<file path="src/rtl/hilo_pkg.sv">
// Shared definitions for the HI/LO multiply/divide unit: op codes, FSM states, iteration count.
package hilo_pkg;

  localparam int ITER = 32;

  localparam logic [3:0] OP_NOP   = 4'd0;
  localparam logic [3:0] OP_MULT  = 4'd1;
  localparam logic [3:0] OP_MULTU = 4'd2;
  localparam logic [3:0] OP_MADD  = 4'd3;
  localparam logic [3:0] OP_MSUB  = 4'd4;
  localparam logic [3:0] OP_MTHI  = 4'd5;
  localparam logic [3:0] OP_MTLO  = 4'd6;
  localparam logic [3:0] OP_DIV   = 4'd7;
  localparam logic [3:0] OP_DIVU  = 4'd8;

  typedef enum logic [1:0] {
    ST_IDLE = 2'd0,
    ST_CALC = 2'd1,
    ST_FIX  = 2'd2
  } state_e;

  // Two's-complement magnitude when the operand is treated as signed.
  function automatic logic [31:0] mag32(input logic [31:0] v, input logic is_signed);
    return (is_signed && v[31]) ? (32'd0 - v) : v;
  endfunction

endpackage

</file>
<file path="src/rtl/hilo_iter_core.sv">
// Shared shift/add (multiply) and restoring-subtract (divide) datapath, one bit per step.
// Divide path is present only when HILO_DIV_EN is defined.
module hilo_iter_core
  import hilo_pkg::*;
#(
  parameter int WIDTH = 32
) (
  input  logic                 clk,
  input  logic                 rst,
  input  logic                 load_i,
  input  logic                 step_i,
  input  logic                 div_i,
  input  logic [WIDTH-1:0]     a_i,
  input  logic [WIDTH-1:0]     b_i,
  output logic [2*WIDTH-1:0]   acc_o,
  output logic [4:0]           count_o
);

  logic [2*WIDTH-1:0] acc_q, acc_d;
  logic [WIDTH-1:0]   b_q;
  logic [4:0]         count_q;
  logic [WIDTH:0]     mul_sum;

`ifdef HILO_DIV_EN
  logic               div_q;
  logic [WIDTH:0]     div_shift;
  logic [WIDTH:0]     div_diff;
`else
  logic               unused_div;
  assign unused_div = div_i;
`endif

  // NOTE: every variable written in always_comb is given a default first so no latch is inferred.
  always_comb begin
    // Multiply: {carry, hi + (lsb ? mcand : 0), lo} shifted right one place.
    mul_sum = {1'b0, acc_q[2*WIDTH-1:WIDTH]} + (acc_q[0] ? {1'b0, b_q} : '0);
    acc_d   = {mul_sum, acc_q[WIDTH-1:1]};
`ifdef HILO_DIV_EN
    div_shift = {acc_q[2*WIDTH-1:WIDTH], acc_q[WIDTH-1]};
    div_diff  = div_shift - {1'b0, b_q};
    if (div_q) begin
      if (div_shift >= {1'b0, b_q}) acc_d = {div_diff[WIDTH-1:0], acc_q[WIDTH-2:0], 1'b1};
      else                          acc_d = {div_shift[WIDTH-1:0], acc_q[WIDTH-2:0], 1'b0};
    end
`endif
  end

  // NOTE: sequential state uses non-blocking assignments so all registers update together.
  always_ff @(posedge clk or posedge rst) begin
    if (rst) begin
      acc_q   <= '0;
      b_q     <= '0;
      count_q <= '0;
`ifdef HILO_DIV_EN
      div_q   <= 1'b0;
`endif
    end else if (load_i) begin
      acc_q   <= {{WIDTH{1'b0}}, a_i};
      b_q     <= b_i;
      count_q <= '0;
`ifdef HILO_DIV_EN
      div_q   <= div_i;
`endif
    end else if (step_i) begin
      acc_q   <= acc_d;
      count_q <= count_q + 5'd1;
    end
  end

  assign acc_o   = acc_q;
  assign count_o = count_q;

endmodule

</file>
<file path="src/rtl/hilo_muldiv_unit.sv">
// HI/LO owner: sequences mult/multu/madd/msub/mthi/mtlo and, with HILO_DIV_EN defined, div/divu.
// Holds the FSM, sign handling and the EX-stage handshake; the iteration lives in hilo_iter_core.
module hilo_muldiv_unit
  import hilo_pkg::*;
#(
  parameter int WIDTH = 32
) (
  input  logic             clk,
  input  logic             rst,
  input  logic             start_i,
  input  logic [3:0]       op_i,
  input  logic [WIDTH-1:0] rs_i,
  input  logic [WIDTH-1:0] rt_i,
  input  logic             flush_i,
  input  logic             rd_req_i,
  output logic             ready_o,
  output logic             busy_o,
  output logic             stall_o,
  output logic             done_o,
  output logic [WIDTH-1:0] hi_o,
  output logic [WIDTH-1:0] lo_o
);

  state_e             state_q;
  logic [3:0]         op_q;
  logic               neg_q, neg_rem_q;
  logic [WIDTH-1:0]   hi_q, lo_q;
  logic               done_q;

  logic               accept, launch, is_signed, is_mul_op, is_div_op;
  logic [2*WIDTH-1:0] acc, prod, fix_d;
  logic [4:0]         count;

  assign is_signed = (op_i == OP_MULT) || (op_i == OP_MADD) || (op_i == OP_MSUB) || (op_i == OP_DIV);
  assign is_mul_op = (op_i == OP_MULT) || (op_i == OP_MULTU) || (op_i == OP_MADD) || (op_i == OP_MSUB);
`ifdef HILO_DIV_EN
  assign is_div_op = (op_i == OP_DIV) || (op_i == OP_DIVU);
`else
  assign is_div_op = 1'b0;
`endif

  assign accept = start_i && (state_q == ST_IDLE);
  // A zero divisor is rejected here so the unit never enters CALC for it.
  assign launch = accept && (is_mul_op || (is_div_op && (rt_i != '0)));

  hilo_iter_core #(.WIDTH(WIDTH)) u_core (
    .clk     (clk),
    .rst     (rst),
    .load_i  (launch),
    .step_i  ((state_q == ST_CALC) && !flush_i),
    .div_i   (is_div_op),
    .a_i     (mag32(rs_i, is_signed)),
    .b_i     (mag32(rt_i, is_signed)),
    .acc_o   (acc),
    .count_o (count)
  );

  assign prod = neg_q ? ('0 - acc) : acc;

  always_comb begin
    fix_d = prod;
    case (op_q)
      OP_MADD: fix_d = {hi_q, lo_q} + prod;
      OP_MSUB: fix_d = {hi_q, lo_q} - prod;
`ifdef HILO_DIV_EN
      OP_DIV, OP_DIVU: begin
        fix_d[WIDTH-1:0]       = neg_q ? ('0 - acc[WIDTH-1:0]) : acc[WIDTH-1:0];
        fix_d[2*WIDTH-1:WIDTH] = neg_rem_q ? ('0 - acc[2*WIDTH-1:WIDTH]) : acc[2*WIDTH-1:WIDTH];
      end
`endif
      default: fix_d = prod;
    endcase
  end

`ifndef HILO_DIV_EN
  logic unused_neg_rem;
  assign unused_neg_rem = neg_rem_q;
`endif

  always_ff @(posedge clk or posedge rst) begin
    if (rst) begin
      state_q   <= ST_IDLE;
      op_q      <= OP_NOP;
      neg_q     <= 1'b0;
      neg_rem_q <= 1'b0;
      hi_q      <= '0;
      lo_q      <= '0;
      done_q    <= 1'b0;
    end else begin
      done_q <= 1'b0;
      case (state_q)
        ST_IDLE: begin
          if (accept && op_i == OP_MTHI) hi_q <= rs_i;
          if (accept && op_i == OP_MTLO) lo_q <= rs_i;
          if (launch) begin
            op_q      <= op_i;
            neg_q     <= is_signed && (rs_i[WIDTH-1] ^ rt_i[WIDTH-1]);
            neg_rem_q <= is_signed && rs_i[WIDTH-1];
            state_q   <= ST_CALC;
          end
        end
        ST_CALC: begin
          if (flush_i)                       state_q <= ST_IDLE;
          else if (count == 5'(ITER - 1))    state_q <= ST_FIX;
        end
        ST_FIX: begin
          state_q <= ST_IDLE;
          if (!flush_i) begin
            {hi_q, lo_q} <= fix_d;
            done_q       <= 1'b1;
          end
        end
        default: state_q <= ST_IDLE;
      endcase
    end
  end

  assign ready_o = (state_q == ST_IDLE);
  assign busy_o  = (state_q != ST_IDLE);
  assign stall_o = busy_o && rd_req_i;
  assign done_o  = done_q;
  assign hi_o    = hi_q;
  assign lo_o    = lo_q;

endmodule

</file>
<file path="config.mk">
export PLATFORM = ihp-sg13g2
export DESIGN_NAME = hilo_muldiv_unit
export DESIGN_NICKNAME = d
export VERILOG_FILES = /design/src/rtl/hilo_pkg.sv /design/src/rtl/hilo_iter_core.sv /design/src/rtl/hilo_muldiv_unit.sv
export SDC_FILE = /design/constraint.sdc
export NUM_CORES = 1
export LEC_CHECK = 0
export BUFFER_PORTS_ARGS = -buffer_cell sg13g2_buf_2
export CELL_PAD_IN_SITES_DETAIL_PLACEMENT = 2
export CELL_PAD_IN_SITES_GLOBAL_PLACEMENT = 2
export CORE_MARGIN = 18
export CORE_UTILIZATION = 28
export CTS_CLUSTER_SIZE = 8
export DETAILED_ROUTE_END_ITERATION = 7
export HOLD_SLACK_MARGIN = 0.05
export PLACE_DENSITY = 0.68
export SYNTH_ARGS = -nofsm -noshare
export SYNTH_HDL_FRONTEND = slang
export SYNTH_SLANG_ARGS = --single-unit
export TNS_END_PERCENT = 30
</file>
<file path="constraint.sdc">
create_clock -name clk -period 8.01 [get_ports clk]
set_input_delay 1.602 -clock clk [delete_from_list [all_inputs] [get_ports clk]]
set_output_delay 1.602 -clock clk [all_outputs]
set_load 0.01 [all_outputs]
</file>
# After elaboration in Yosys (flattened, before gate mapping)
# Index checks and enable logic that the tools add are counted.
totals:
  register_bits: 173
  out_inout_bits: 68
  latch_bits: 0
  ram_bits: 0
  word_cells: 79
  memories: 0
  mem_bits_ro: 0
  in_bits: 73
op_classes:
  n_eq_ne: 17
  muxes: 21
  n_reduce_logical: 24
  n_div: 0
  addsub: 7
  magnitude_cmp: 0
  shift: 0
  multipliers: 0
  bitwise_logic: 1
ops:
  columns: ["operator", "count"]
  rows:
  - ["$mux 32", 7]
  - ["$mux 64", 3]
  - ["$pmux 32 s2", 2]
  - ["$pmux 64 s2", 1]
  - ["$add 64x64->64", 1]
  - ["$sub 1x32->32 const A", 2]
  - ["$sub 1x64->64 const A", 1]
  - ["$sub 64x64->64", 1]
  - ["$add 32x33->33", 1]
  - ["$eq 4x3->1 const B", 5]
  - ["$eq 4x2->1 const B", 3]
  - ["$mux 5", 2]
  - ["$logic_and 1x1->1", 9]
  - ["$logic_or 1x1->1", 6]
  - ["$mux 2", 3]
  - ["$ne 2x1->1 const B", 3]
  - ["$reduce_and 3->1", 2]
  - ["$reduce_bool 2->1", 3]
  - ["$add 5x1->5 const B", 1]
  - ["$eq 5x5->1 const B", 1]
  - ["$eq 4x1->1 const B", 1]
  - ["$pmux 2 s2", 1]
  - ["$reduce_and 2->1", 2]
  - ["$ne 3x2->1 const B", 1]
  - ["other kinds (7)", 8]

# Logic depth before layout (Yosys ltp)
# Gate-level depths: netlist (run 1).
logic_depth:
  depth_word: 7
  depth_mapped: 36
  mapped_depth_nobuf: 27

# Cells and area by module
# From an unflattened synthesis (run 1), not the netlist that was laid out.
hier_totals:
  cells_unflattened: 3174
  hier_area_um2: 38257.1
by_module_without_submodules:
  columns: ["module", "instances", "cells_per_inst", "seq_area_each_um2", "area_each_um2"]
  rows:
  - ["hilo_muldiv_unit", 1, 2316, 3527.2, 26003.6]
  - ["hilo_iter_core", 1, 858, 4947.9, 12253.5]

# Worst setup path after synthesis (run 1)
# OpenSTA, ideal clock, no wires.
synth_path:
  kind: "input port to flip-flop"
  from: "input port rs_i[1]"
  to: "register u_core.acc_q[31], in the netlist u_core.acc_o[31]"
  setup_ps: 140
  stages: 28
  n_path_buf: 2
  t_required_ps: 7870
  arrival_time_ps: 4503
  path_slack_ps: 3368
  path_cell_list: "buf_1 -> nor3_1 -> nor2b_1 -> nor2b_1 -> nand2b_1 -> nor3_1 -> inv_1 -> nor3_1 -> nor2b_1 -> nor2b_1 -> nand2b_1 -> or2_1 -> buf_1 -> nor3_1 -> nor2b_1 -> nor2b_1 -> nor2b_1 -> nand2b_1 -> nor3_1 -> nand2b_1 -> nor3_1 -> nand2b_1 -> nor3_1 -> nand2b_1 -> or2_1 -> o21ai_1 -> a21oi_1 -> a221oi_1"
synth_via:
  elab_chain_len: 3
synth_rtl:
  columns: ["element", "line_no", "rtl"]
  rows:
  - ["from (decl)", "hilo_muldiv_unit.sv:12", "input logic [WIDTH-1:0] rs_i,"]
  - ["$sub 1x32->32", "hilo_pkg.sv:24", "return (is_signed && v[31]) ? (32'd0 - v) : v;"]
  - ["$mux 32", "hilo_pkg.sv:24", null]
  - ["$mux 64", "hilo_iter_core.sv:57", "end else if (load_i) begin"]
  - ["to (signal assigned)", "hilo_iter_core.sv:58", "acc_q <= {{WIDTH{1'b0}}, a_i};"]
  - ["to (decl)", "hilo_iter_core.sv:19", "logic [2*WIDTH-1:0] acc_q, acc_d;"]
# No other way between the ends.
# A chain may end at the register's enable or synchronous reset.

# Worst setup path in the final report (run 1)
layout_path:
  from: "register u_core.acc_q[3], in the netlist u_core.acc_o[3]"
  to: "register hi_q[31], in the netlist hi_o[31]"
layout_via:
  elab_chain_len: 6
  elab_cells_between_ends: 7
  cone_classes: "add/sub: 3; mux: 4"
layout_rtl:
  columns: ["element", "line_no", "rtl"]
  rows:
  - ["$sub 1x64->64", "hilo_muldiv_unit.sv:58", "assign prod = neg_q ? ('0 - acc) : acc;"]
  - ["$mux 64 *", "hilo_muldiv_unit.sv:58", null]
  - ["$sub 64x64->64 / $add 64x64->64 (equally long branches)", "hilo_muldiv_unit.sv:64, hilo_muldiv_unit.sv:63", null]
  - ["$pmux 64 s2 *", "hilo_muldiv_unit.sv:62", "case (op_q)"]
  - ["$mux 32 *", "hilo_muldiv_unit.sv:108", "if (!flush_i) begin"]
  - ["$pmux 32 s2 *", "hilo_muldiv_unit.sv:91", "case (state_q)"]
  - ["to (signal assigned)", "hilo_muldiv_unit.sv:93", "if (accept && op_i == OP_MTHI) hi_q <= rs_i;"]
  - ["to (signal assigned)", "hilo_muldiv_unit.sv:109", "{hi_q, lo_q} <= fix_d;"]
  - ["to (decl)", "hilo_muldiv_unit.sv:27", "logic [WIDTH-1:0] hi_q, lo_q;"]
# Mark *: on every way between the ends. The rest lies on a longest branch, timed or not. The select of a mux whose other input is x is not followed.

==> impl_metrics.csv, run 1 <==
group,metric,value,unit
outcome,outcome,"complete, but fails checks",
outcome,violated_checks,"max-fanout violations",
sta,fmaxAchievable,186,MHz
global_routing,grt_start_max_net_pins,17,
detailed_routing,routed-via-count,19600,
synthesis,post-synth-top-area-fraction,24.2,%
detailed_routing,drc,0,
sta,drv_fanout,1,
sta,fin_tns_setup,0,ns
detailed_routing,antenna_left,0,
sta,worst_pin_slew,0.795,ns
synthesis,postSynthRegisterBits,173,
layout,synthToLayoutAreaGrowth,6.66,%
cts,postCtsResizedCells,0,
synthesis,mappedNetlistNets,2962,
synthesis,yosysWarningCount,1,
sta,fin_ws,2.64,ns
setup_path,slowest_stage,"sg13g2_nand4_1",
sta,slew-limit-headroom,68.3,%
detailed_routing,drt_iter0_drc,1116,
setup_path,cp-start-kind,"register",
floorplanning,floorplan.die.width,389,um
floorplanning,well_tap_count,0,
synthesis,post_synth_cell_types,36,
global_routing,via_count_of_the_first_global_routing_pass,21100,
global_routing,grt_antenna_before_repair,0,
power_and_ir_drop,ir_worst_vdd,6.60,mV
floorplanning,std_cell_rows,93,
synthesis,synth.top_cells.by_area,"sg13g2_dfrbpq_1 (24%), sg13g2_xnor2_1 (11%), sg13g2_o21ai_1 (10%)",
placement,dp.final_hpwl,86.3,mm
synthesis,seq_area_frac_synth,24.2,%
synthesis,netlist.top_cell.by_area,"sg13g2_dfrbpq_1",
detailed_routing,routed_wl,104,mm
sta,hold_violations,0,
setup_path,cp.arrival,5.57,ns
detailed_routing,detail_route.first_pass.iterations,5,
layout,post_route_cells_drive_above_1_share,7.55,%
setup_path,worst-path-max-fanout,8,
cts,ctsLongestPathBuffers,3,
placement,dpl_worst_slack,2.71,ns
sta,setup_viol,0,
setup_path,required,8.20,ns
floorplanning,initial_core_util,28.2,%
min_path,hp-class,"register to register",
floorplanning,fp.dieArea,152000,um2
synthesis,post_synth_instance_area,35000,um2
global_routing,grt.overflow.total,0,
global_routing,gr-usage-all-layers,8.80,%
setup_path,critical_path.most_common_cell,"sg13g2_o21ai_1",
floorplanning,floorplan.core_area,124000,um2
placement,dpl_cell_area,35000,um2
global_routing,grt_first_pass_wirelength,157,mm
flow_run,cap_violations,0,
cts,clkLatencyLatePin,0.32,ns
detailed_routing,wl_per_cell,35.1,um
power_and_ir_drop,power.density,158,nW/um2
power_and_ir_drop,leakage,5500,nW
detailed_routing,drt-vias-per-instance,6.61,
floorplanning,num_io_pins,141,
cts,setup_buffers_after_cts,0,
setup_path,worst-r2r-setup-slack,2.64,ns
cts,cts_hold_buf,0,
layout,stdcell_count,2967,
cts,clk_transition_reported_paths,0.02,ns
floorplanning,floorplan.die.height,389,um
placement,gpl.final_weighted_congestion,0.498,
sta,layout_worst_path_cycle_share,67.1,%
cts,cts-htree-levels,5,
placement,io_buffer_count,140,
synthesis,synthesis.area_per_instance,12.1,um2
layout,final_design_area_no_fill,37300,um2
placement,dp_cells,2905,
setup_path,critical_path.max_stage_delay,0.41,ns
layout,diodes,0,
layout,finish.utilization,30.1,%
sta,fin_skew,0.0162,ns
cts,tritoncts.num_buffers,49,
synthesis,postSynth.topFlopCell,"sg13g2_dfrbpq_1",
layout,nNetsFinal,3029,
cts,clock_sink_count,173,
sta,report.final.slew_viol_count,0,
setup_path,critPathKind,"register to register",
synthesis,postSynthCellCount,2889,
cts,cts_tree,"done",
sta,min_period,5.37,ns
setup_path,end_kind,"register",
sta,setup_repair_after_global_routing_missed_its_margin,"no",
cts,cts_root_buf,"sg13g2_buf_16",
-- metrics by stage --
| step | total power [mW] | hold slack [ns] |
|---|---|---|
| after global routing | 6.33 | 0.311 |
| after CTS | 5.92 | 0.302 |
| final | 5.91 | 0.290 |
| after floorplan | 3.92 | 0.263 |
| after detailed placement | 4.63 | 0.296 |
| after global placement | 4.49 | 0.285 |
-- critical path: cells and delay by family, from the launching register on --
family                 cells  cell delay (ns)
XOR/XNOR                   2             0.28
AND/OR/NAND/NOR            9             1.99
AO/OA/AOI/OAI             16             2.24
buffers and inverters      2             0.50
flip-flops                 1             0.23
-- cells in the mapped netlist, types with 33 or more instances --
library cell and n:
sg13g2_nand2b_1 43, sg13g2_inv_1 92, sg13g2_nor2_1 263, sg13g2_nor3_1 74, sg13g2_dfrbpq_1 173, sg13g2_a21oi_1 207, sg13g2_buf_1 299, sg13g2_a21o_1 36
sg13g2_mux2_1 57, sg13g2_a221oi_1 42, sg13g2_buf_2 54, sg13g2_a22oi_1 85, sg13g2_o21ai_1 401, sg13g2_or2_1 33, sg13g2_nor2b_1 37, sg13g2_xnor2_1 267
sg13g2_nand3_1 111, sg13g2_and2_1 48, sg13g2_xor2_1 106, sg13g2_nand2_1 308
-- per-layer routing --
metal	vias up	global-route usage, %	wire length (um)
Metal1	9956	-	-
Metal2	9382	20.6	52900
Metal3	273	14.5	47700
Metal4	4	0.668	3340
Metal5	-	0	13
-- sequential cells by signal (all words and copies together) (netlist names) --
register and count:
done_o 1, hi_o 32, lo_o 32, neg_q 1, op_q 4, state_q 2, u_core.acc_o 64, u_core.b_q 32
u_core.count_o 5
-- area by class of cell --
type,instances,area [um2]
timing repair buffer,393,3110
multi-input combinational,2247,22900
sequential,173,8480
clock inverter,13,70.8
inverter,92,501
clock buffer,49,2220
fill,9064,86700
-- where the power goes --
part	switching, mW	internal [mW]
clock	0.368	0.891
sequential	0.254	1.48
combinational	1.78	1.13
total	2.40	3.50
-- cells by family after synthesis --
group / Yosys count / share of synthesized area [%]
compound gates: 775 / 21.6
xor+xnor: 373 / 15.5
flops: 173 / 24.2
simple gates: 1042 / 25.5
mux: 57 / 2.96
buf+inv: 469 / 10.2
-- cells in the final DEF (no fill, tap or decap), drive strengths merged, types with 42 or more instances in the layout --
cell / netlist / final
a21oi: 210 / 210
dfrbpq: 173 / 173
inv: 92 / 105
nor2: 270 / 270
xnor2: 267 / 267
nand3: 111 / 111
buf: 377 / 442
a22oi: 85 / 85
nand2b: 45 / 45
and2: 48 / 48
o21ai: 401 / 401
nand2: 313 / 313
xor2: 106 / 106
nor3: 83 / 83
mux2: 57 / 57
a221oi: 42 / 42
-- worst paths after layout --
check                                startpoint             end  cells after the start
worst max-delay path            u_core.acc_o[3]        hi_o[31]                     29
worst min-delay path             u_core.b_q[31]  u_core.b_q[31]                      2
worst max register to register  u_core.acc_o[3]        hi_o[31]                     29
worst min register to register   u_core.b_q[31]  u_core.b_q[31]                      2
max in group asynchronous                   rst        lo_o[23]                      7
min in group asynchronous                   rst  u_core.b_q[29]                      2
No activity file was read; power rests on OpenSTA's default activity.
==> inputs of run 2 (changes only) <==
ABC_AREA = 1   (was default)
PLACE_DENSITY = 0.7   (was 0.68)
clock period = 5.5 ns   (was 8.01 ns; I/O delays follow)
==> run 2 against run 1 <==
The run ends with max-fanout violations, negative setup slack unresolved. Final cell count is 1.2% higher. Largest power group unchanged. Wire length down 9.2%. Sequential share of layout area up 2.1 points. Critical path depth is 28 higher. Global-route usage increased by 0.36 points. Setup slack got worse by 2.8 ns. Critical path type unchanged. Largest cell class unchanged.
==> impl_metrics.csv, run 2 <==
group,metric,value,unit
outcome,outcome,"complete, but fails checks",
outcome,violated_checks,"max-fanout violations, negative setup slack",
synthesis,most_common_library_cells_after_synthesis,"sg13g2_nand2_1 (467), sg13g2_inv_1 (319), sg13g2_a21oi_1 (287), sg13g2_o21ai_1 (279), sg13g2_nor2_1 (270)",
layout,stdcell_count,3004,
sta,slew-limit-headroom,64.6,%
setup_path,critical_path.most_common_cell,"sg13g2_buf_1",
sta,fmaxAchievable,177,MHz
synthesis,post_synth_cell_types,35,
min_path,hp-class,"register to register",
detailed_routing,metal4WireLength,1.76,mm
synthesis,seq_area_frac_synth,28.9,%
placement,dp_cells,2793,
setup_path,slowest_stage,"sg13g2_dfrbpq_2",
power_and_ir_drop,power.sequential.fraction,30.0,%
setup_path,cp.arrival,5.82,ns
detailed_routing,routed_wl,94.4,mm
floorplanning,fp.dieArea,129000,um2
sta,fin_skew,0.00514,ns
setup_path,critical_path.max_stage_delay,0.19,ns
floorplanning,initial_core_util,28.2,%
setup_path,required,5.66,ns
sta,layout_worst_path_cycle_share,103,%
cts,tritoncts.num_buffers,49,
setup_path,worst-path-max-fanout,4,
floorplanning,num_io_pins,141,
global_routing,grt_antenna_before_repair,0,
cts,cts-htree-levels,5,
layout,synthToLayoutAreaGrowth,16.4,%
layout,nNetsFinal,3066,
sta,drv_fanout,1,
cts,cts_hold_buf,0,
setup_path,worst_r2r_path_depth,57,
cts,clk_transition_reported_paths,0.02,ns
floorplanning,floorplan.die.height,360,um
layout,final_design_area_no_fill,34100,um2
layout,post_route_cells_drive_above_1_share,10.5,%
layout,most-common-layout-cells,"sg13g2_nand2_1 (436), sg13g2_inv_1 (329), sg13g2_buf_1 (326)",
sta,fin_ws,-0.156,ns
floorplanning,std_cell_rows,85,
power_and_ir_drop,power.density,235,nW/um2
power_and_ir_drop,internal_power,4.84,mW
sta,worst_pin_slew,0.889,ns
power_and_ir_drop,share_comb_of_total_power,46.9,%
synthesis,synth.top_cells.by_area,"sg13g2_dfrbpq_1 (29%), sg13g2_nand2_1 (12%), sg13g2_a21oi_1 (8.9%)",
synthesis,yosysWarningCount,1,
placement,dpl_worst_slack,-0.243,ns
detailed_routing,drt_iter0_drc,989,
sta,setup_viol,1,
synthesis,post-synth-top-area-fraction,28.9,%
detailed_routing,wl_per_cell,31.4,um
synthesis,netlist.top_cell.by_area,"sg13g2_dfrbpq_1",
synthesis,post_synth_instance_area,29300,um2
layout,multi_input_comb_area,17800,um2
synthesis,synth.most_common_cell,"sg13g2_nand2_1",
placement,io_buffer_count,140,
sta,min_period,5.66,ns
synthesis,postSynthCellCount,2643,
detailed_routing,metal2_length,48.7,mm
power_and_ir_drop,share_clk_of_total_power,23.1,%
min_path,worst_hold_startpoint,"u_core.count_o[1]",
global_routing,grt_start_max_net_pins,17,
power_and_ir_drop,leakage,4410,nW
detailed_routing,detail_route.first_pass.iterations,5,
synthesis,postSynthRegisterBits,173,
cts,clkLatencyLatePin,0.31,ns
floorplanning,well_tap_count,0,
floorplanning,floorplan.core_area,104000,um2
global_routing,gr-usage-all-layers,9.15,%
flow_run,cap_violations,0,
setup_path,worst-r2r-setup-slack,-0.16,ns
cts,clock_sink_count,173,
layout,mostFrequentLayoutCell,"sg13g2_nand2_1",
floorplanning,floorplan.die.width,360,um
synthesis,mappedNetlistNets,2716,
global_routing,grt.overflow.total,0,
cts,cts_tree,"done",
global_routing,via_count_of_the_first_global_routing_pass,19200,
synthesis,postSynth.topFlopCell,"sg13g2_dfrbpq_1",
cts,ctsLongestPathBuffers,3,
cts,cts_root_buf,"sg13g2_buf_16",
sta,setup_repair_after_global_routing_missed_its_margin,"yes",
sta,hold_violations,0,
min_path,min_to,"u_core.count_o[1]",
detailed_routing,drc,0,
layout,seq_area,8480,um2
sta,report.final.slew_viol_count,0,
detailed_routing,drt-vias-per-instance,6.14,
synthesis,synthesis.area_per_instance,11.1,um2
layout,diodes,0,
detailed_routing,routed-via-count,18400,
setup_path,critPathKind,"register to register",
detailed_routing,antenna_left,0,
setup_path,r2r_path_end,"hi_o[3]",
setup_path,end_kind,"register",
power_and_ir_drop,power.switching,3.17,mW
power_and_ir_drop,p_sw_share,39.5,%
placement,dpl_cell_area,30500,um2
placement,dp.final_hpwl,75.1,mm
layout,largest_register_ffs,64,
power_and_ir_drop,ir_worst_vdd,5.96,mV
global_routing,grt_first_pass_wirelength,137,mm
min_path,worst_hold_path_cell_count,2,
detailed_routing,metal3RoutedLength,44.0,mm
layout,filler_cell_count,7704,
placement,gpl.final_weighted_congestion,0.504,
setup_path,cp-start-kind,"register",
setup_path,reg2reg_from,"u_core.acc_o[1]",
run 2: changes by cell type after synthesis, moves of 41 or more:
| cell | change |
|---|---|
| sg13g2_a21oi_1 | +80 |
| sg13g2_a221oi_1 | -41 |
| sg13g2_buf_1 | -136 |
| sg13g2_buf_2 | -47 |
| sg13g2_inv_1 | +227 |
| sg13g2_mux2_1 | -56 |
| sg13g2_nand2_1 | +159 |
| sg13g2_nand3_1 | +67 |
| sg13g2_o21ai_1 | -122 |
| sg13g2_xnor2_1 | -180 |
| sg13g2_xor2_1 | -85 |
run 2: how the worst max path moves through the flow:
stage | startpoint | endpoint | slack (ns)
after floorplan | u_core.acc_o[0] | hi_o[31] | 0.44
after global routing | u_core.acc_o[1] | hi_o[3] | -0.60
after global placement | u_core.acc_o[1] | hi_o[31] | 0.11
after CTS | u_core.acc_o[2] | hi_o[29] | 0.03
final | u_core.acc_o[1] | hi_o[3] | -0.16
after detailed placement | u_core.acc_o[1] | hi_o[31] | -0.24
run 2: area by class of cell:
type                       instances  area share (%)
timing repair buffer             480            11.1
inverter                         320            5.12
multi-input combinational       1969            52.3
clock inverter                    13           0.207
clock buffer                      49            6.51
sequential                       173            24.8
run 2: layer usage:
| metal | up-vias | GRT usage (%) | share of wire [%] |
|---|---|---|---|
| Metal1 | 9451 | - | - |
| Metal3 | 224 | 15.7 | 47 |
| Metal2 | 8759 | 21.4 | 52 |
| Metal4 | 4 | 0.0229 | 1.9 |
| Metal5 | - | 0 | 0.014 |
run 2: stage by stage:
step | power [mW] | hold slack [ns] | setup TNS, ns | utilization, %
floorplan | 4.90 | 0.265 | 0 | -
global placement | 5.65 | 0.276 | 0 | 29.4
detailed placement | 5.83 | 0.291 | -1.04 | 29.4
CTS | 7.74 | 0.300 | 0 | 31.8
global route | 8.57 | 0.324 | -2.12 | 32.9
finish | 8.01 | 0.303 | -0.156 | 32.9
run 2: critical path: cells and delay by family, from the launching register on:
kind            cells  cell delay (ns)
buf+inv            32             2.52
compound gates      3             0.23
simple gates       21             2.38
xor+xnor            1             0.16
flops               1             0.19
run 2: power groups by stage:
stage / Combinational [mW] / Sequential, mW / Clock, mW
3_3_place_gp: 3.24 / 2.40 / 0
2_1_floorplan: 2.59 / 2.31 / 0
4_1_cts: 3.46 / 2.41 / 1.86
5_1_grt: 4.20 / 2.45 / 1.93
6_report: 3.76 / 2.40 / 1.85
3_5_place_dp: 3.41 / 2.42 / 0
run 2: logic make-up after synthesis:
logic type,synth area share [%]
AND/OR/NAND/NOR,33.6
AO/OA/AOI/OAI,21.1
buffers and inverters,10.9
flip-flops,28.9
XOR/XNOR,5.35
multiplexers,0.0619
run 2: timing repair:
item / CTS / global route
gates cloned: 0 / 0
endpoints found under the hold margin: 0 / 0
setup buffers: 31 / 120
setup endpoints to repair: 9 / 21
pin swaps: 21 / 60
resized for setup: 3 / 64
==> inputs of run 3 (changes only) <==
MAX_ROUTING_LAYER = Metal4   (was default)
PLACE_DENSITY = 0.73   (was 0.7)
RECOVER_POWER = 100   (was default)
clock period = 4.6 ns   (was 5.5 ns; I/O delays follow)
==> run 3 against run 2 <==
The run still ends with max-fanout violations, negative setup slack unresolved. Die area unchanged. Register-to-register slack worse by 0.56 ns. Sequential share of layout area decreased by 0.75 points. Count of clock-buffer cells in the layout unchanged. Critical path depth shrank 14. Highest routed layer is now Metal4.
==> impl_metrics.csv, run 3 (synthesis results as in run 2) <==
group,metric,value,unit
placement,gpl.final_weighted_congestion,0.624,
setup_path,critPathBufInv,2,
global_routing,grt_first_pass_wirelength,146,mm
cts,clk_transition_reported_paths,0.02,ns
setup_path,cp.arrival,5.49,ns
floorplanning,floorplan.core_area,104000,um2
global_routing,grt.overflow.total,0,
layout,diodes,0,
layout,finish.utilization,33.9,%
placement,dp.final_hpwl,77.5,mm
sta,setup_repair_after_global_routing_missed_its_margin,"yes",
power_and_ir_drop,ir_worst_vdd,7.26,mV
sta,report.final.slew_viol_count,0,
detailed_routing,drc,0,
cts,tritoncts.num_buffers,49,
sta,drv_fanout,1,
floorplanning,well_tap_count,0,
sta,slew-limit-headroom,72.3,%
cts,clkLatencyLatePin,0.33,ns
sta,fin_skew,0.0354,ns
outcome,violated_checks,"max-fanout violations, negative setup slack",
floorplanning,floorplan.die.height,360,um
outcome,outcome,"complete, but fails checks",
layout,nNetsFinal,3182,
sta,fmaxAchievable,188,MHz
cts,cts_hold_buf,0,
cts,ctsLongestPathBuffers,3,
sta,fin_ws,-0.715,ns
setup_path,required,4.77,ns
detailed_routing,drt_iter0_drc,854,
setup_path,largest_delay_contributor_family_on_the_critical_path,"simple AND/OR/NAND/NOR gates",
detailed_routing,routed_wl,98.0,mm
layout,most-common-layout-cells,"sg13g2_buf_1 (495), sg13g2_nand2_1 (386), sg13g2_inv_1 (327)",
floorplanning,initial_core_util,28.2,%
power_and_ir_drop,power.density,284,nW/um2
cts,cts_tree,"done",
detailed_routing,detail_route.first_pass.iterations,5,
sta,worst_pin_slew,0.695,ns
power_and_ir_drop,leakage,4360,nW
sta,layout_worst_path_cycle_share,116,%
floorplanning,fp.dieArea,129000,um2
cts,cts_root_buf,"sg13g2_buf_16",
layout,mostFrequentLayoutCell,"sg13g2_buf_1",
min_path,hp-class,"register to register",
layout,stdcell_count,3120,
detailed_routing,wl_per_cell,31.4,um
layout,seq_area,8480,um2
setup_path,cp-start-kind,"register",
floorplanning,std_cell_rows,85,
placement,io_buffer_count,140,
setup_path,critPathKind,"register to register",
floorplanning,num_io_pins,141,
floorplanning,floorplan.die.width,360,um
global_routing,grt_start_max_net_pins,17,
layout,largest_register_ffs,64,
setup_path,end_kind,"register",
sta,fin_tns_setup,-9.18,ns
global_routing,via_count_of_the_first_global_routing_pass,20300,
global_routing,gr-usage-all-layers,13.3,%
flow_run,cap_violations,0,
cts,clock_sink_count,173,
placement,dp_cells,2952,
detailed_routing,antenna_left,0,
setup_path,slowest_stage,"sg13g2_nor3_2",
sta,hold_violations,0,
layout,synthToLayoutAreaGrowth,20.0,%
layout,multi_input_comb_area,18100,um2
cts,cts-htree-levels,5,
sta,min_period,5.31,ns
setup_path,worst-path-max-fanout,5,
sta,setup_viol,25,
detailed_routing,routed-via-count,19000,
global_routing,grt_antenna_before_repair,0,
layout,filler_cell_count,7669,
layout,post_route_cells_drive_above_1_share,10.6,%
setup_path,critical_path.max_stage_delay,0.22,ns
detailed_routing,drt-vias-per-instance,6.10,
run 3: what timing repair did:
| action | in CTS | in global routing |
|---|---|---|
| resized for setup | 66 | 95 |
| setup buffers | 69 | 41 |
| pin swaps | 26 | 57 |
| setup endpoints to repair | 22 | 33 |
run 3: path summary, 6_finish.rpt:
kind	start	to	slack, ns	cells past startpoint
max	u_core.acc_o[1]	hi_o[29]	-0.71	43
min	u_core.b_q[21]	u_core.b_q[21]	0.30	2
max reg2reg	u_core.acc_o[1]	hi_o[29]	-0.71	43
min reg2reg	u_core.b_q[21]	u_core.b_q[21]	0.30	2
max in group asynchronous	rst	lo_o[4]	2.18	7
min in group asynchronous	rst	u_core.acc_o[40]	1.02	2
run 3: per-layer routing:
metal   global-route usage (%)  vias to the layer above  wire [um]
Metal2                    22.8                     9052      50300
Metal3                    16.3                      275      45200
Metal1                       -                     9694          -
Metal4                   0.163                        0       2540
Metal5                       -                        -          0
run 3: layout make-up:
| type | instances | area share, % |
|---|---|---|
| flip-flops and latches | 173 | 24.1 |
| multi-input cells | 1969 | 51.4 |
| clock inverters | 13 | 0.201 |
| inverters | 320 | 4.98 |
| clock buffers | 49 | 6.32 |
| repair buffers | 596 | 13.0 |
run 3: report_power, final:
group          switching [mW]  total [mW]  internal [mW]
combinational            3.07        4.92           1.85
sequential              0.271        2.86           2.59
clock                   0.645        2.20           1.55
run 3: worst register-to-register path: cells and delay by family, from the launching register on:
family                 cells  stage delay [ns]
buffers and inverters      2             0.27
flip-flops                 1             0.18
AND/OR/NAND/NOR           38             4.43
AO/OA/AOI/OAI              2             0.22
XOR/XNOR                   1             0.10
run 3: stage by stage:
stage	hold WS [ns]	total power [mW]	setup slack [ns]	cell area (um2)
floorplan	0.265	5.86	-0.456	29300
global placement	0.277	7.02	-0.0248	31700
detailed placement	0.294	7.28	-0.350	31700
CTS	0.306	9.72	-0.109	34700
global route	0.232	10.7	-1.20	35200
finish	0.301	9.98	-0.715	35200
